<file path="src/rtl/fetch_ctrl.sv">
// Instruction fetch controller: one outstanding request, redirect/flush handling, decode hand-off.
// Optional performance counters are compiled in with `define FETCH_PERF_CNT_EN.
module fetch_ctrl #(
  parameter logic [31:0] RESET_PC = 32'h0000_0000
) (
  input  logic        clk,
  input  logic        rst,
  input  logic        stall,
  input  logic        PCSrc,
  input  logic [31:0] branchTargetAddress,
  input  logic        mem_ready,
  input  logic [31:0] mem_rdata,
  output logic        mem_req,
  output logic [31:0] mem_addr,
  output logic [31:0] PCOut,
  output logic [31:0] instruction,
  output logic        if_valid,
  output logic [31:0] fetch_count,
  output logic [31:0] stall_count
);

  typedef enum logic [1:0] {
    IDLE  = 2'd0,
    FETCH = 2'd1,
    VALID = 2'd2,
    DROP  = 2'd3
  } state_t;

  state_t      state;
  logic [31:0] pending_target;

  // NOTE: every register here is state, so all assignments are non-blocking and
  // each one, including the pending target, gets an explicit asynchronous reset value.
  always_ff @(posedge clk or negedge rst) begin
    if (!rst) begin
      state          <= IDLE;
      mem_req        <= 1'b0;
      mem_addr       <= RESET_PC;
      PCOut          <= RESET_PC;
      instruction    <= 32'h0;
      if_valid       <= 1'b0;
      pending_target <= 32'h0;
    end else begin
      case (state)
        // A single settling cycle after reset; any stray ack or redirect is ignored.
        IDLE: begin
          state    <= FETCH;
          mem_req  <= 1'b1;
          mem_addr <= RESET_PC;
        end

        FETCH: begin
          if (PCSrc) begin
            if (mem_ready) begin
              // Returning word belongs to the abandoned path; reissue at the target.
              mem_addr <= branchTargetAddress;
            end else begin
              pending_target <= branchTargetAddress;
              state          <= DROP;
            end
          end else if (mem_ready) begin
            instruction <= mem_rdata;
            PCOut       <= mem_addr;
            if_valid    <= 1'b1;
            mem_req     <= 1'b0;
            state       <= VALID;
          end
        end

        VALID: begin
          if (PCSrc) begin
            if_valid <= 1'b0;
            mem_req  <= 1'b1;
            mem_addr <= branchTargetAddress;
            state    <= FETCH;
          end else if (!stall) begin
            if_valid <= 1'b0;
            mem_req  <= 1'b1;
            mem_addr <= PCOut + 32'd4;
            state    <= FETCH;
          end
        end

        DROP: begin
          if (mem_ready) begin
            // A redirect arriving with the ack is newer than the pending one.
            mem_addr <= PCSrc ? branchTargetAddress : pending_target;
            state    <= FETCH;
          end else if (PCSrc) begin
            pending_target <= branchTargetAddress;
          end
        end

        default: begin
          state   <= IDLE;
          mem_req <= 1'b0;
        end
      endcase
    end
  end

`ifdef FETCH_PERF_CNT_EN
  logic accept;
  logic stall_hit;

  assign accept    = (state == FETCH) && mem_ready && !PCSrc;
  assign stall_hit = (state == VALID) && stall;

  // Both counters stick at all-ones instead of wrapping.
  always_ff @(posedge clk or negedge rst) begin
    if (!rst) begin
      fetch_count <= 32'h0;
      stall_count <= 32'h0;
    end else begin
      if (accept && (fetch_count != 32'hFFFF_FFFF)) fetch_count <= fetch_count + 32'd1;
      if (stall_hit && (stall_count != 32'hFFFF_FFFF)) stall_count <= stall_count + 32'd1;
    end
  end
`else
  assign fetch_count = 32'h0;
  assign stall_count = 32'h0;
`endif

endmodule

</file>
<file path="config.mk">
export PLATFORM = ihp-sg13g2
export DESIGN_NAME = fetch_ctrl
export DESIGN_NICKNAME = d
export VERILOG_FILES = /design/src/rtl/fetch_ctrl.sv
export SDC_FILE = /design/constraint.sdc
export NUM_CORES = 1
export LEC_CHECK = 0
export ABC_AREA = 0
export BUFFER_PORTS_ARGS = -buffer_cell sg13g2_buf_2
export CORE_ASPECT_RATIO = 1.2
export CORE_UTILIZATION = 47
export DETAILED_ROUTE_END_ITERATION = 7
export MAX_ROUTING_LAYER = Metal4
export PLACE_DENSITY = 0.83
export SYNTH_ARGS = -nofsm -noshare
export SYNTH_HDL_FRONTEND = slang
export SYNTH_SLANG_ARGS = --single-unit
</file>
<file path="constraint.sdc">
create_clock -name clk -period 1.33 [get_ports clk]
set_clock_uncertainty 0.2 [all_clocks]
set_input_delay 0.266 -clock clk [delete_from_list [all_inputs] [get_ports clk]]
set_output_delay 0.266 -clock clk [all_outputs]
set_load 0.02 [all_outputs]
</file>
<file path="ihp-sg13g2_excerpts/config.mk">
# From ihp-sg13g2/config.mk (excerpt)
# The design's config.mk overrides what is set with ?=.
export DONT_USE_CELLS += \
sg13g2_lgcp_1 \
sg13g2_sighold \
sg13g2_slgcp_1 \
sg13g2_dfrbp_2
export IO_PLACER_V ?= Metal2
export IO_PLACER_H ?= Metal3
export MIN_ROUTING_LAYER    ?= Metal2
export MAX_ROUTING_LAYER    ?= Metal5
</file>
<file path="ihp-sg13g2_excerpts/tech.lef">
# From ihp-sg13g2/lef/sg13g2_tech.lef (excerpt)
LAYER Metal2
  TYPE ROUTING ;
  DIRECTION VERTICAL ;
  PITCH 0.48 ;
  WIDTH 0.20 ;
END Metal2
LAYER Metal3
  TYPE ROUTING ;
  DIRECTION HORIZONTAL ;
  PITCH 0.42 ;
  WIDTH 0.20 ;
END Metal3
LAYER Metal4
  TYPE ROUTING ;
  DIRECTION VERTICAL ;
  PITCH 0.48 ;
  WIDTH 0.20 ;
END Metal4
LAYER Metal5
  TYPE ROUTING ;
  DIRECTION HORIZONTAL ;
  PITCH 0.42 ;
  WIDTH 0.20 ;
END Metal5
# From ihp-sg13g2/lef/sg13g2_stdcell.lef (excerpt)
SITE CoreSite
  CLASS CORE ;
  SIZE 0.48 BY 3.78 ;
END CoreSite
</file>
<file path="ihp-sg13g2_excerpts/setRC.tcl">
# From ihp-sg13g2/setRC.tcl (excerpt)
# kohm/um and pF/um, for estimates until the routed wires are extracted.
set_layer_rc -layer Metal2 -resistance 2.53519E-03 -capacitance 1.69121E-04
set_layer_rc -layer Metal3 -resistance 1.54329E-03 -capacitance 1.82832E-04
set_layer_rc -layer Metal4 -resistance 6.31424E-04 -capacitance 1.66454E-04
set_layer_rc -layer Metal5 -resistance 6.84051E-04 -capacitance 8.57431E-05
set_wire_rc -signal -resistance 2.07259E-03 -capacitance 1.73072E-04
set_wire_rc -clock -resistance 2.48603E-03 -capacitance 1.44812E-04
</file>
<file path="ihp-sg13g2_excerpts/cells.lib">
/* Excerpt of the cell library that the flow read, with its values unchanged. It holds, for a
   selection of cell families, the type with the most instances after synthesis (run 1). It also
   covers part of the worst setup path after layout (run 1). Delay tables are given for some arcs of
   that path. Everything else is left out. */
/* ihp-sg13g2/lib/sg13g2_stdcell_typ_1p20V_25C.lib */
library (sg13g2_stdcell_typ_1p20V_25C) {
  delay_model : table_lookup;
  capacitive_load_unit (1,pf);
  leakage_power_unit : "1pW";
  time_unit : "1ns";
  voltage_unit : "1V";
  nom_temperature : 25;
  nom_voltage : 1.2;
  operating_conditions (sg13g2_stdcell_typ_1p20V_25C) {
    process : 1;
    temperature : 25;
    voltage : 1.2;
  }
  lu_table_template (TIMING_DELAY_7x7ds1) {
    variable_1 : input_net_transition;
    variable_2 : total_output_net_capacitance;
  }
  cell (sg13g2_buf_1) {
    area : 7.2576;
    cell_leakage_power : 110.317;
    pin (X) {
      direction : "output";
      function : "A";
      max_capacitance : 0.3;
    }
    pin (A) {
      direction : "input";
      capacitance : 0.00226339;
      rise_capacitance : 0.00229273;
      fall_capacitance : 0.00223405;
    }
  }
  cell (sg13g2_buf_4) {
    area : 14.5152;
    pin (X) {
      direction : "output";
      function : "A";
      max_capacitance : 1.2;
      timing () {
        related_pin : "A";
        timing_sense : positive_unate;
        timing_type : combinational;
        cell_rise (TIMING_DELAY_7x7ds1) {
          index_1 ("0.0186, 0.0966, 0.174, 0.3294, 0.6408, 1.263, 2.5074");
          index_2 ("0.001, 0.0936, 0.156, 0.2592, 0.432, 0.72, 1.2");
          values ( \
            "0.0708627, 0.146472, 0.190494, 0.262318, 0.382614, 0.582578, 0.915767", \
            "0.112562, 0.189354, 0.233147, 0.305124, 0.425221, 0.625319, 0.958699", \
            "0.142069, 0.221334, 0.264958, 0.336668, 0.456993, 0.657009, 0.989728", \
            "0.186016, 0.270647, 0.313167, 0.384914, 0.504516, 0.704125, 1.03711", \
            "0.250398, 0.343617, 0.387176, 0.458528, 0.576566, 0.774763, 1.10751", \
            "0.343592, 0.452729, 0.497676, 0.567669, 0.685707, 0.882699, 1.21466", \
            "0.476174, 0.609273, 0.659483, 0.731131, 0.84833, 1.04444, 1.3752" \
          );
        }
      }
    }
    pin (A) {
      direction : "input";
      capacitance : 0.00370215;
      rise_capacitance : 0.0038592;
      fall_capacitance : 0.00354511;
    }
  }
  cell (sg13g2_dfrbpq_1) {
    area : 48.9888;
    cell_leakage_power : 510.516;
    pin (Q) {
      direction : "output";
      function : "IQ";
      max_capacitance : 0.3;
      timing () {
        related_pin : "CLK";
        timing_sense : non_unate;
        timing_type : rising_edge;
        cell_rise (TIMING_DELAY_7x7ds1) {
          index_1 ("0.0186, 0.0966, 0.174, 0.3294, 0.6408, 1.263, 2.5074");
          index_2 ("0.001, 0.0234, 0.039, 0.0648, 0.108, 0.18, 0.3");
          values ( \
            "0.156312, 0.221556, 0.264872, 0.336742, 0.456284, 0.655461, 0.98727", \
            "0.193883, 0.259702, 0.303134, 0.374646, 0.494267, 0.693571, 1.02603", \
            "0.219552, 0.28525, 0.328671, 0.400172, 0.519756, 0.718981, 1.05283", \
            "0.258003, 0.323679, 0.367198, 0.438686, 0.558207, 0.75734, 1.0894", \
            "0.313349, 0.378983, 0.422406, 0.494019, 0.613563, 0.812697, 1.14462", \
            "0.389671, 0.455303, 0.498808, 0.570266, 0.689911, 0.889149, 1.22102", \
            "0.492522, 0.55849, 0.601935, 0.673454, 0.793027, 0.992345, 1.32417" \
          );
        }
      }
    }
    pin (CLK) {
      direction : "input";
      capacitance : 0.00276968;
      rise_capacitance : 0.00296935;
      fall_capacitance : 0.00253673;
    }
    pin (D) {
      direction : "input";
      capacitance : 0.00141962;
      rise_capacitance : 0.00140953;
      fall_capacitance : 0.00142972;
    }
    pin (RESET_B) {
      direction : "input";
      capacitance : 0.00508666;
      rise_capacitance : 0.00509659;
      fall_capacitance : 0.00507838;
    }
    ff (IQ,IQN) {
      clear : "RESET_B'";
      clocked_on : "CLK";
      next_state : "D";
    }
  }
  cell (sg13g2_mux2_1) {
    area : 18.144;
    cell_leakage_power : 246.339;
    pin (X) {
      direction : "output";
      function : "(!S*A0)+(S*A1)";
      max_capacitance : 0.3;
    }
    pin (A0) {
      direction : "input";
      capacitance : 0.00278055;
      rise_capacitance : 0.00282301;
      fall_capacitance : 0.00273808;
    }
    pin (A1) {
      direction : "input";
      capacitance : 0.00288461;
      rise_capacitance : 0.0029269;
      fall_capacitance : 0.00284232;
    }
    pin (S) {
      direction : "input";
      capacitance : 0.00505031;
      rise_capacitance : 0.00509659;
      fall_capacitance : 0.00500403;
    }
  }
}
</file>
-- Yosys cells after proc, flatten, opt, wreduce, memory -nomap -nowiden
Index checks and enable logic that the tools add are counted.
- bits in registers: 132
- bits in latches: 0
- RAM bits: 0
- memory bits (read-only): 0
- input bits: 69
- output and inout port bits: 162
- logic and storage cells: 59
- memories kept: 0
- add/sub/neg operators: 1
- multiply operators: 0
- divide/modulo/power cells: 0
- magnitude comparators: 0
- equality and inequality tests: 12
- shift operators: 0
- multiplexer cells: 28
- bitwise operators: 1
- reduce and logical (&&, ||, !) cells: 10
- operator list (cell ; count):
    2-to-1 mux 32 bit ; 9
    one-hot mux 32 bit (4 select lines) ; 1
    one-hot mux 32 bit (2 select lines) ; 1
    adder 32 x 3 -> 32 bit (second input constant) ; 1
    AND reduction 4 bit ; 5
    2-to-1 mux 2 bit ; 6
    inequality test 2 bit (second input constant) ; 6
    inequality test 3 bit (second input constant) ; 3
    2-to-1 mux 1 bit ; 8
    one-hot mux 2 bit (4 select lines) ; 1
    == test 2 bit (second input constant) ; 2
    nonzero test 2 bit ; 2
    one-hot mux 1 bit (3 select lines) ; 1
    AND reduction 3 bit ; 1
    nonzero test 3 bit ; 1
    == test 2 x 1 -> 1 bit (second input constant) ; 1
    zero test 2 bit ; 1
    one-hot mux 1 bit (2 select lines) ; 1
    inverter 1 bit ; 1

-- Logic depth before layout (Yosys ltp)
Gate-level depths: netlist (run 1).
- depth in word-level cells: 4
- mapped depth: 8
- depth with buffers taken out: 5

-- Worst setup path after synthesis (run 1)
Ideal clock, no wire load.
- path type: register to register
- start point: register PCOut[2]
- end point: register mem_addr[24]
- library setup time: 0.128 ns
- data arrival time: 1.194 ns
- required time: 1.002 ns
- slack: -0.192 ns
- cell stages (with the launch flop): 9
- buffers on the path: 3
- period minus slack after synthesis: 1.522 ns
- path through: dfrbpq_1 buf_16 nand4_1 buf_4 nor4_2 buf_8 nand4_1 xor2_1 o21ai_1
- word-level cells in the longest chain between the ends: 4
- ends and longest elaborated chain (element ; line ; RTL):
    start, declared ; 15 ; output logic [31:0] PCOut,
    start signal, assigned ; 63 ; PCOut <= mem_addr;
    adder 32 x 3 -> 32 bit ; 79 ; mem_addr <= PCOut + 32'd4;
    2-to-1 mux 32 bit ; 76 ; end else if (!stall) begin
    2-to-1 mux 32 bit ; 71 ; if (PCSrc) begin
    one-hot mux 32 bit (4 select lines) ; 44 ; case (state)
    end signal, assigned ; 74 ; mem_addr <= branchTargetAddress;
    end signal, assigned ; 79 ;
    end signal, assigned ; 87 ; mem_addr <= PCSrc ? branchTargetAddress : pending_target;
    end, declared ; 14 ; output logic [31:0] mem_addr,
Every way passes these cells. The select of a mux whose other input is x is not followed.
A chain may end at the register's enable or synchronous reset.

-- Worst setup path after layout (run 1)
- start point: register PCOut[12]
- end point: register mem_addr[20]
Same word-level chain as after synthesis.

-- The excerpt's cells in the synthesized netlist (run 1)
- instances and area (library cell ; count ; area (um2)):
    dfrbpq_1 ; 132 ; 6466.5
    mux2_1 ; 115 ; 2086.6
    buf_1 ; 78 ; 566.1
    buf_4 ; 5 ; 72.6
    other types (29) ; 288 ; 3031.0
    all cells ; 618 ; 12222.8

-- Cell delays on the worst setup path of the routed design (run 1)
With extracted wires. A load is pins plus wire; the timer also models wire resistance, so a delay can differ from the table's value at that load.
- path type: register to register
- clock arrival at the launching flip-flop: 0.3641 ns
- arc by arc (library cell ; arc ; edge in and out ; input wire delay (ns) ; input slew (ns) ; output load (pF) ; arc delay (ns)):
    dfrbpq_1 ; CLK -> Q ; rise -> rise ; 0.0000 ; 0.0256 ; 0.0152 ; 0.2011
    nand3_1 ; B -> Y ; rise -> fall ; 0.0003 ; 0.0701 ; 0.0134 ; 0.1486
    nor4_2 ; A -> Y ; fall -> rise ; 0.0002 ; 0.1325 ; 0.0077 ; 0.1850
    buf_4 ; A -> X ; rise -> rise ; 0.0000 ; 0.1275 ; 0.0322 ; 0.1501
    buf_2 ; A -> X ; rise -> rise ; 0.0010 ; 0.0508 ; 0.0125 ; 0.0892
    buf_1 ; A -> X ; rise -> rise ; 0.0002 ; 0.0371 ; 0.0091 ; 0.0814
    nand3_1 ; A -> Y ; rise -> fall ; 0.0002 ; 0.0461 ; 0.0092 ; 0.1042
    xor2_1 ; B -> X ; fall -> fall ; 0.0002 ; 0.0991 ; 0.0094 ; 0.1361
    o21ai_1 ; A2 -> Y ; fall -> rise ; 0.0001 ; 0.0821 ; 0.0033 ; 0.0989
- data arrival time: 1.5610 ns
- required time: 1.3578 ns
- slack: -0.2032 ns

==> results of run 1 <==
routing by layer:
| metal | global-route usage (%) | vias to the layer above | share of wire, % |
|---|---|---|---|
| Metal1 | - | 2993 | - |
| Metal2 | 29.3 | 2979 | 52 |
| Metal3 | 15.5 | 363 | 40 |
| Metal4 | 0.838 | 0 | 7.7 |
| Metal5 | - | - | 0 |
worst reg2reg max path, delay by kind of cell, from the launching register on:
family / cells / stage delay [ps]
and+or+nand+nor: 3 / 440
DFF: 1 / 200
AOI/OAI and AO/OA: 1 / 100
buffers and inverters: 3 / 320
xor gates and xnor gates: 1 / 140
what timing repair did:
item | in CTS | in global routing
pin swaps | 6 | 20
hold buffers | 66 | 0
gates resized for setup | 14 | 37
endpoints found under the setup margin | 28 | 48
cloned | 0 | 0
hold endpoints to repair | 88 | 0
setup buffers | 2 | 9
sequential cells by signal, indices dropped and copies added, names as in the netlist:
| register | count |
|---|---|
| instruction | 32 |
| pending_target | 32 |
| state | 2 |
| mem_addr | 32 |
| mem_req | 1 |
| PCOut | 32 |
| if_valid | 1 |
per-stage QoR:
stage                     area [µm²]  power [µW]
final                          17800       19200
after global routing           17800       19900
after CTS                      17500       18800
after detailed placement       14800       13500
after global placement         14800       13400
after floorplan                12800       11300
cell usage after synthesis, types with 3 or more instances:
master    number  area share (%)
or2_1          3            0.22
xor2_1        21             2.5
a221oi_1      18             2.1
a21oi_1        7            0.52
a22oi_1       22             2.0
and3_1        20             2.1
nand2_1       26             1.5
nor3_1         4            0.30
mux2_1       115              17
xnor2_1        7            0.83
nand2b_1      14             1.0
inv_1          9            0.40
nor2_1        10            0.59
nor2b_1        6            0.45
nand4_1       14             1.2
buf_4          5            0.59
buf_2         24             1.8
o21ai_1       46             3.4
nand3_1       18             1.3
dfrbpq_1     132              53
and2_1         5            0.37
buf_1         78             4.6
power by group through the flow:
stage | clock [µW] | sequential, µW | combinational, µW
after detailed placement | 0 | 8470 | 5040
after global placement | 0 | 8410 | 4960
after CTS | 5070 | 8450 | 5320
after floorplan | 0 | 9170 | 2100
final | 5090 | 8500 | 5580
after global routing | 5320 | 8620 | 5940
final cells by class:
cell class / count / share of cell area (%)
flip-flops and latches: 132 / 36.4
inverters: 9 / 0.286
tie cells: 64 / 2.61
clock inverters: 4 / 0.122
repair buffers: 393 / 25.1
clock buffers: 50 / 8.49
multi-input cells: 366 / 27.0
worst min path at each step:
stage / end / depth (start not counted)
6_report: PCOut[12] / 1
5_1_grt: PCOut[12] / 1
4_1_cts: PCOut[12] / 1
3_5_place_dp: PCOut[8] / 2
3_3_place_gp: PCOut[18] / 2
2_1_floorplan: pending_target[30] / 1
kinds of logic (layout without fill, tap and decap cells):
family | after synthesis | after routing
AO/OA/AOI/OAI | 94 | 94
AND/OR/NAND/NOR | 128 | 128
other | 1 | 64
flip-flops | 132 | 132
multiplexers | 116 | 116
buffers and inverters | 119 | 456
XOR/XNOR | 28 | 28
==> impl_metrics.json, run 1 <==
{
  "outcome": "complete, but fails checks",
  "synth_compound_gate_area_share_pct": 8.13,
  "wl_metal3_um": 13300,
  "grt_pass1_vias": 6315,
  "numCtsBuffers": 49,
  "synth_seq_cells": 132,
  "dp.cells": 889,
  "ant_nets": 0,
  "drcViolationCount": 0,
  "worstSetupEndpoint": "mem_addr[20]",
  "cp.arrival_ps": 1560,
  "crit_chain": "nand3_1, nor4_2, buf_4, buf_2, buf_1, nand3_1, xor2_1, o21ai_1",
  "core.rowCount": 46,
  "cts_max_level": 5,
  "drv_fanout": 1,
  "worst_slack_ps": -203,
  "io_pins": 231,
  "multi_input_area_um2": 4800,
  "reg2reg_setup_slack_ps": -200,
  "cp-startpoint": "PCOut[12]",
  "rsz0062_at_grt": "yes",
  "yosysSeqAreaShare_pct": 52.9,
  "cpMostUsedCell": "nand3_1",
  "min_path_type": "input port to async pin",
  "endpoint_kind": "flop",
  "p_leak_uw": 0.685,
  "cts-root-buf": "buf_8",
  "seq_area_um2": 6480,
  "drtIter0Drc": 429,
  "grt_pass1_wl_um": 47600,
  "muxShareOfSynthArea_pct": 17.2,
  "ys_types": 33,
  "grt_usage_pct": 15.2,
  "power_switching_uw": 5200,
  "port_buffers": 166,
  "most-common-layout-cells": "buf_2 (205), dfrbpq_1 (126), mux2_1 (115)",
  "vias_per_cell": 6.22,
  "path_depth": 8,
  "path_buf_inv": 3,
  "critPathRequiredTime_ps": 1360,
  "worstPathMaxFanout": 6,
  "p_clk_share_pct": 26.6,
  "num_vias": 6335,
  "routedWlPerCell_um": 32.7,
  "layoutNonFillerInstCount": 1018,
  "final_common_cell": "buf_2",
  "synth-xor-area-share_pct": 3.33,
  "critPathKind": "flop to flop",
  "initial_core_util_pct": 47.9,
  "yosys.area_share.simple_pct": 10.2,
  "slowest_stage": "dfrbpq_1",
  "cpPeakStageDelay_ps": 200,
  "fillers": 985,
  "hold_viol": 0,
  "worstMarginPinSlew_ps": 231,
  "timing.fmax_ghz": 0.652,
  "reg2reg_from": "PCOut[12]",
  "chipWidth_um": 182,
  "violations": "fanout limit, setup timing",
  "globalplace.congestion": 0.701,
  "finalCritPeriodShare_pct": 115,
  "drtPass1Iterations": 5,
  "maxSlewHeadroom_pct": 90.8,
  "holdWs_ps": 10.6,
  "rr_endpoint": "mem_addr[20]",
  "antenna_found_initial": 0,
  "syn_avg_cell_area_um2": 19.8,
  "cts_tree": "done",
  "clock_path_buffers": 3,
  "reg2reg_depth": 8,
  "insertion_delay_ps": 380,
  "ir_worst_vdd_v": 0.0189,
  "maxSlewViolCount": 0,
  "fin_crit_ps": 1530,
  "p_per_area_nw_per_um2": 1080,
  "drive_above_1_share_pct": 31.9,
  "p_sw_share_pct": 27.1,
  "yosysWarnings": 1,
  "maxCapViolations": 0,
  "nets": 1084,
  "fin_tns_setup_ps": -2030,
  "die_area_um2": 38600,
  "p_int_uw": 14000,
  "seq_power_share_pct": 44.3,
  "core_area_um2": 25500,
  "finalWirelength_um": 33300,
  "globalRoute.totalOverflow": 0,
  "place_hpwl_um": 22600,
  "cp_top_family": "simple AND/OR/NAND/NOR gates",
  "wl_metal4_um": 2570,
  "cts.sinks": 132,
  "finalSetupViolCount": 22,
  "final_util_pct": 69.7,
  "fp.dieH_um": 212,
  "worstSetupStartpointType": "flop",
  "grt_max_degree": 17,
  "tapcell.inserted": 0,
  "p_comb_share_pct": 29.1,
  "syn_area_um2": 12200,
  "clk_pin_slew_worst_paths_ps": 30,
  "antenna_cells": 0,
  "dp_slack_ps": -130,
  "synth_comb_area_leader": "multiplexers",
  "synth-main-ff-cell": "dfrbpq_1",
  "metal2Wirelength_um": 17400,
  "syn_inst": 618,
  "area_growth_pct": 45.6
}
Note: power is estimated with default switching activity, not from simulation.
==> run 2: changes to the inputs <==
Settings changed: RECOVER_POWER set to 50.
==> run 2 against run 1 <==
  * The run still ends with fanout limit, setup timing unresolved
  * Fmax fell by 0.19%
  * Critical path depth rose by 1
  * Flip-flop and latch count did not move
  * Design area fell by 0.68%
  * Clock-buffer cell count did not move
  * Non-clock buffer count did not move
  * Sequential power barely moved
  * Critical path type unchanged
  * Largest power group unchanged
  * Highest routed layer unchanged
==> impl_metrics.json, run 2 (synthesis gave the netlist of run 1 again) <==
{
  "rsz0062_at_grt": "yes",
  "p_comb_share_pct": 29.0,
  "hold_viol": 0,
  "rr_endpoint": "mem_addr[15]",
  "worst_slack_ps": -206,
  "finalCritPeriodShare_pct": 115,
  "grt_max_degree": 17,
  "fin_crit_ps": 1540,
  "hold_depth": 4,
  "insertion_delay_ps": 380,
  "initial_core_util_pct": 47.9,
  "drcViolationCount": 0,
  "cts_max_level": 5,
  "endpoint_kind": "flop",
  "ant_nets": 0,
  "power_switching_uw": 5170,
  "ir_worst_vdd_v": 0.0195,
  "timing.fmax_ghz": 0.651,
  "reg2reg_setup_slack_ps": -210,
  "place_hpwl_um": 22600,
  "antenna_cells": 0,
  "drive_above_1_share_pct": 29.4,
  "crit_chain": "nand4_1, buf_4, buf_2, buf_8, nor3_2, buf_8, nand3_1, xor2_1, o21ai_1",
  "grt_pass1_vias": 6315,
  "area_growth_pct": 44.6,
  "globalplace.congestion": 0.701,
  "worstSetupStartpointType": "flop",
  "clk_pin_slew_worst_paths_ps": 30,
  "total_power_uw": 19100,
  "chipWidth_um": 182,
  "core_area_um2": 25500,
  "io_pins": 231,
  "die_area_um2": 38600,
  "p_per_area_nw_per_um2": 1080,
  "cp_top_family": "buffers and inverters",
  "worstHoldStart": "mem_ready",
  "core.rowCount": 46,
  "finalWirelength_um": 33200,
  "tapcell.inserted": 0,
  "maxCapViolations": 0,
  "cpPeakStageDelay_ps": 180,
  "routedWlPerCell_um": 32.6,
  "p_clk_share_pct": 26.6,
  "grt_pass1_wl_um": 47600,
  "cts_tree": "done",
  "min_path_type": "input port to flop",
  "outcome": "complete, but fails checks",
  "cpMostUsedCell": "buf_8",
  "maxSlewHeadroom_pct": 89.3,
  "numCtsBuffers": 49,
  "p_leak_uw": 0.685,
  "nets": 1084,
  "reg2reg_from": "PCOut[2]",
  "worstPathMaxFanout": 6,
  "most-common-layout-cells": "buf_2 (187), dfrbpq_1 (126), mux2_1 (115)",
  "critPathKind": "flop to flop",
  "p_int_uw": 13900,
  "min_to": "state[0]",
  "dp_slack_ps": -130,
  "p_sw_share_pct": 27.0,
  "cts-root-buf": "buf_8",
  "fp.dieH_um": 212,
  "vias_per_cell": 6.18,
  "port_buffers": 166,
  "path_buf_inv": 4,
  "final_util_pct": 69.2,
  "cp.arrival_ps": 1560,
  "maxSlewViolCount": 0,
  "seq_power_share_pct": 44.4,
  "reg2reg_depth": 9,
  "slowest_stage": "dfrbpq_2",
  "num_vias": 6294,
  "worstMarginPinSlew_ps": 268,
  "violations": "fanout limit, setup timing",
  "drv_fanout": 1,
  "final_common_cell": "buf_2",
  "fillers": 1008,
  "grt_usage_pct": 15.2,
  "critPathRequiredTime_ps": 1350,
  "clock_path_buffers": 3,
  "globalRoute.totalOverflow": 0,
  "cts.sinks": 132,
  "drtIter0Drc": 457,
  "drtPass1Iterations": 5,
  "finalSetupViolCount": 31,
  "antenna_found_initial": 0
}
==> run 2: changes by cell type in the layout (fill, tap and decap cells not counted) <==
cell,change
nor3_2,-1
buf_2,-18
buf_1,+24
nor3_1,+1
buf_8,-4
inv_1,+1
inv_2,-1
buf_4,-2
==> run 2: worst register-to-register path, delay by kind of cell, from the launching register on <==
kind | cells | stage delay, ps
flip-flops | 1 | 180
XOR/XNOR | 1 | 140
buffers and inverters | 4 | 380
AND/OR/NAND/NOR | 3 | 370
AO/OA/AOI/OAI | 1 | 120
==> run 2: layout make-up <==
cell class | instances | area [µm²] | share of cell area, %
inverters | 9 | 49.0 | 0.277
repair buffers | 393 | 4350 | 24.6
flip-flops and latches | 132 | 6480 | 36.7
clock inverters | 4 | 21.8 | 0.123
tie cells | 64 | 464 | 2.63
multi-input cells | 366 | 4790 | 27.1
clock buffers | 50 | 1510 | 8.55
==> run 2: power by group through the flow <==
stage | registers [µW] | clock network, µW | logic (µW)
2_1_floorplan | 9170 | 0 | 2100
3_3_place_gp | 8410 | 0 | 4960
3_5_place_dp | 8470 | 0 | 5040
4_1_cts | 8450 | 5070 | 5320
5_1_grt | 8620 | 5320 | 5900
6_report | 8490 | 5080 | 5530
==> run 2: timing repair <==
| item | in CTS | in global routing |
|---|---|---|
| setup buffers | 2 | 9 |
| hold buffers | 66 | 0 |
| pin swaps | 6 | 20 |
| gates resized for setup | 14 | 37 |
| endpoints found under the hold margin | 88 | 0 |
| setup endpoints to repair | 28 | 48 |
==> run 2: worst max path at each step <==
stage | to | cells after the start | slack, ps | startpoint
after detailed placement | mem_addr[15] | 9 | -130 | PCSrc
after global routing | mem_addr[20] | 9 | -360 | PCOut[2]
final | mem_addr[15] | 9 | -210 | PCOut[2]
after global placement | mem_addr[12] | 9 | -80 | PCSrc
after floorplan | mem_addr[28] | 8 | -140 | PCOut[2]
after CTS | mem_addr[26] | 7 | -110 | PCOut[2]
==> run 2: per-stage QoR <==
step,instances,cell area (µm²),TNS [ps],hold WS [ps]
after detailed placement,889,14800,-8140,93.7
after global placement,889,14800,-6110,91.6
after floorplan,681,12800,-1160,97.9
after CTS,1011,17500,-959,14.8
final,1018,17700,-2100,59.8
after global routing,1018,17700,-7350,50.1
==> run 2: routing by layer <==
layer	vias up	routed length [µm]	share of wire, %	track usage [%]
Metal5	-	0	0	-
Metal1	2990	-	-	-
Metal3	350	13300	40	15.5
Metal2	2954	17200	52	29.3
Metal4	0	2670	8.0	0.838
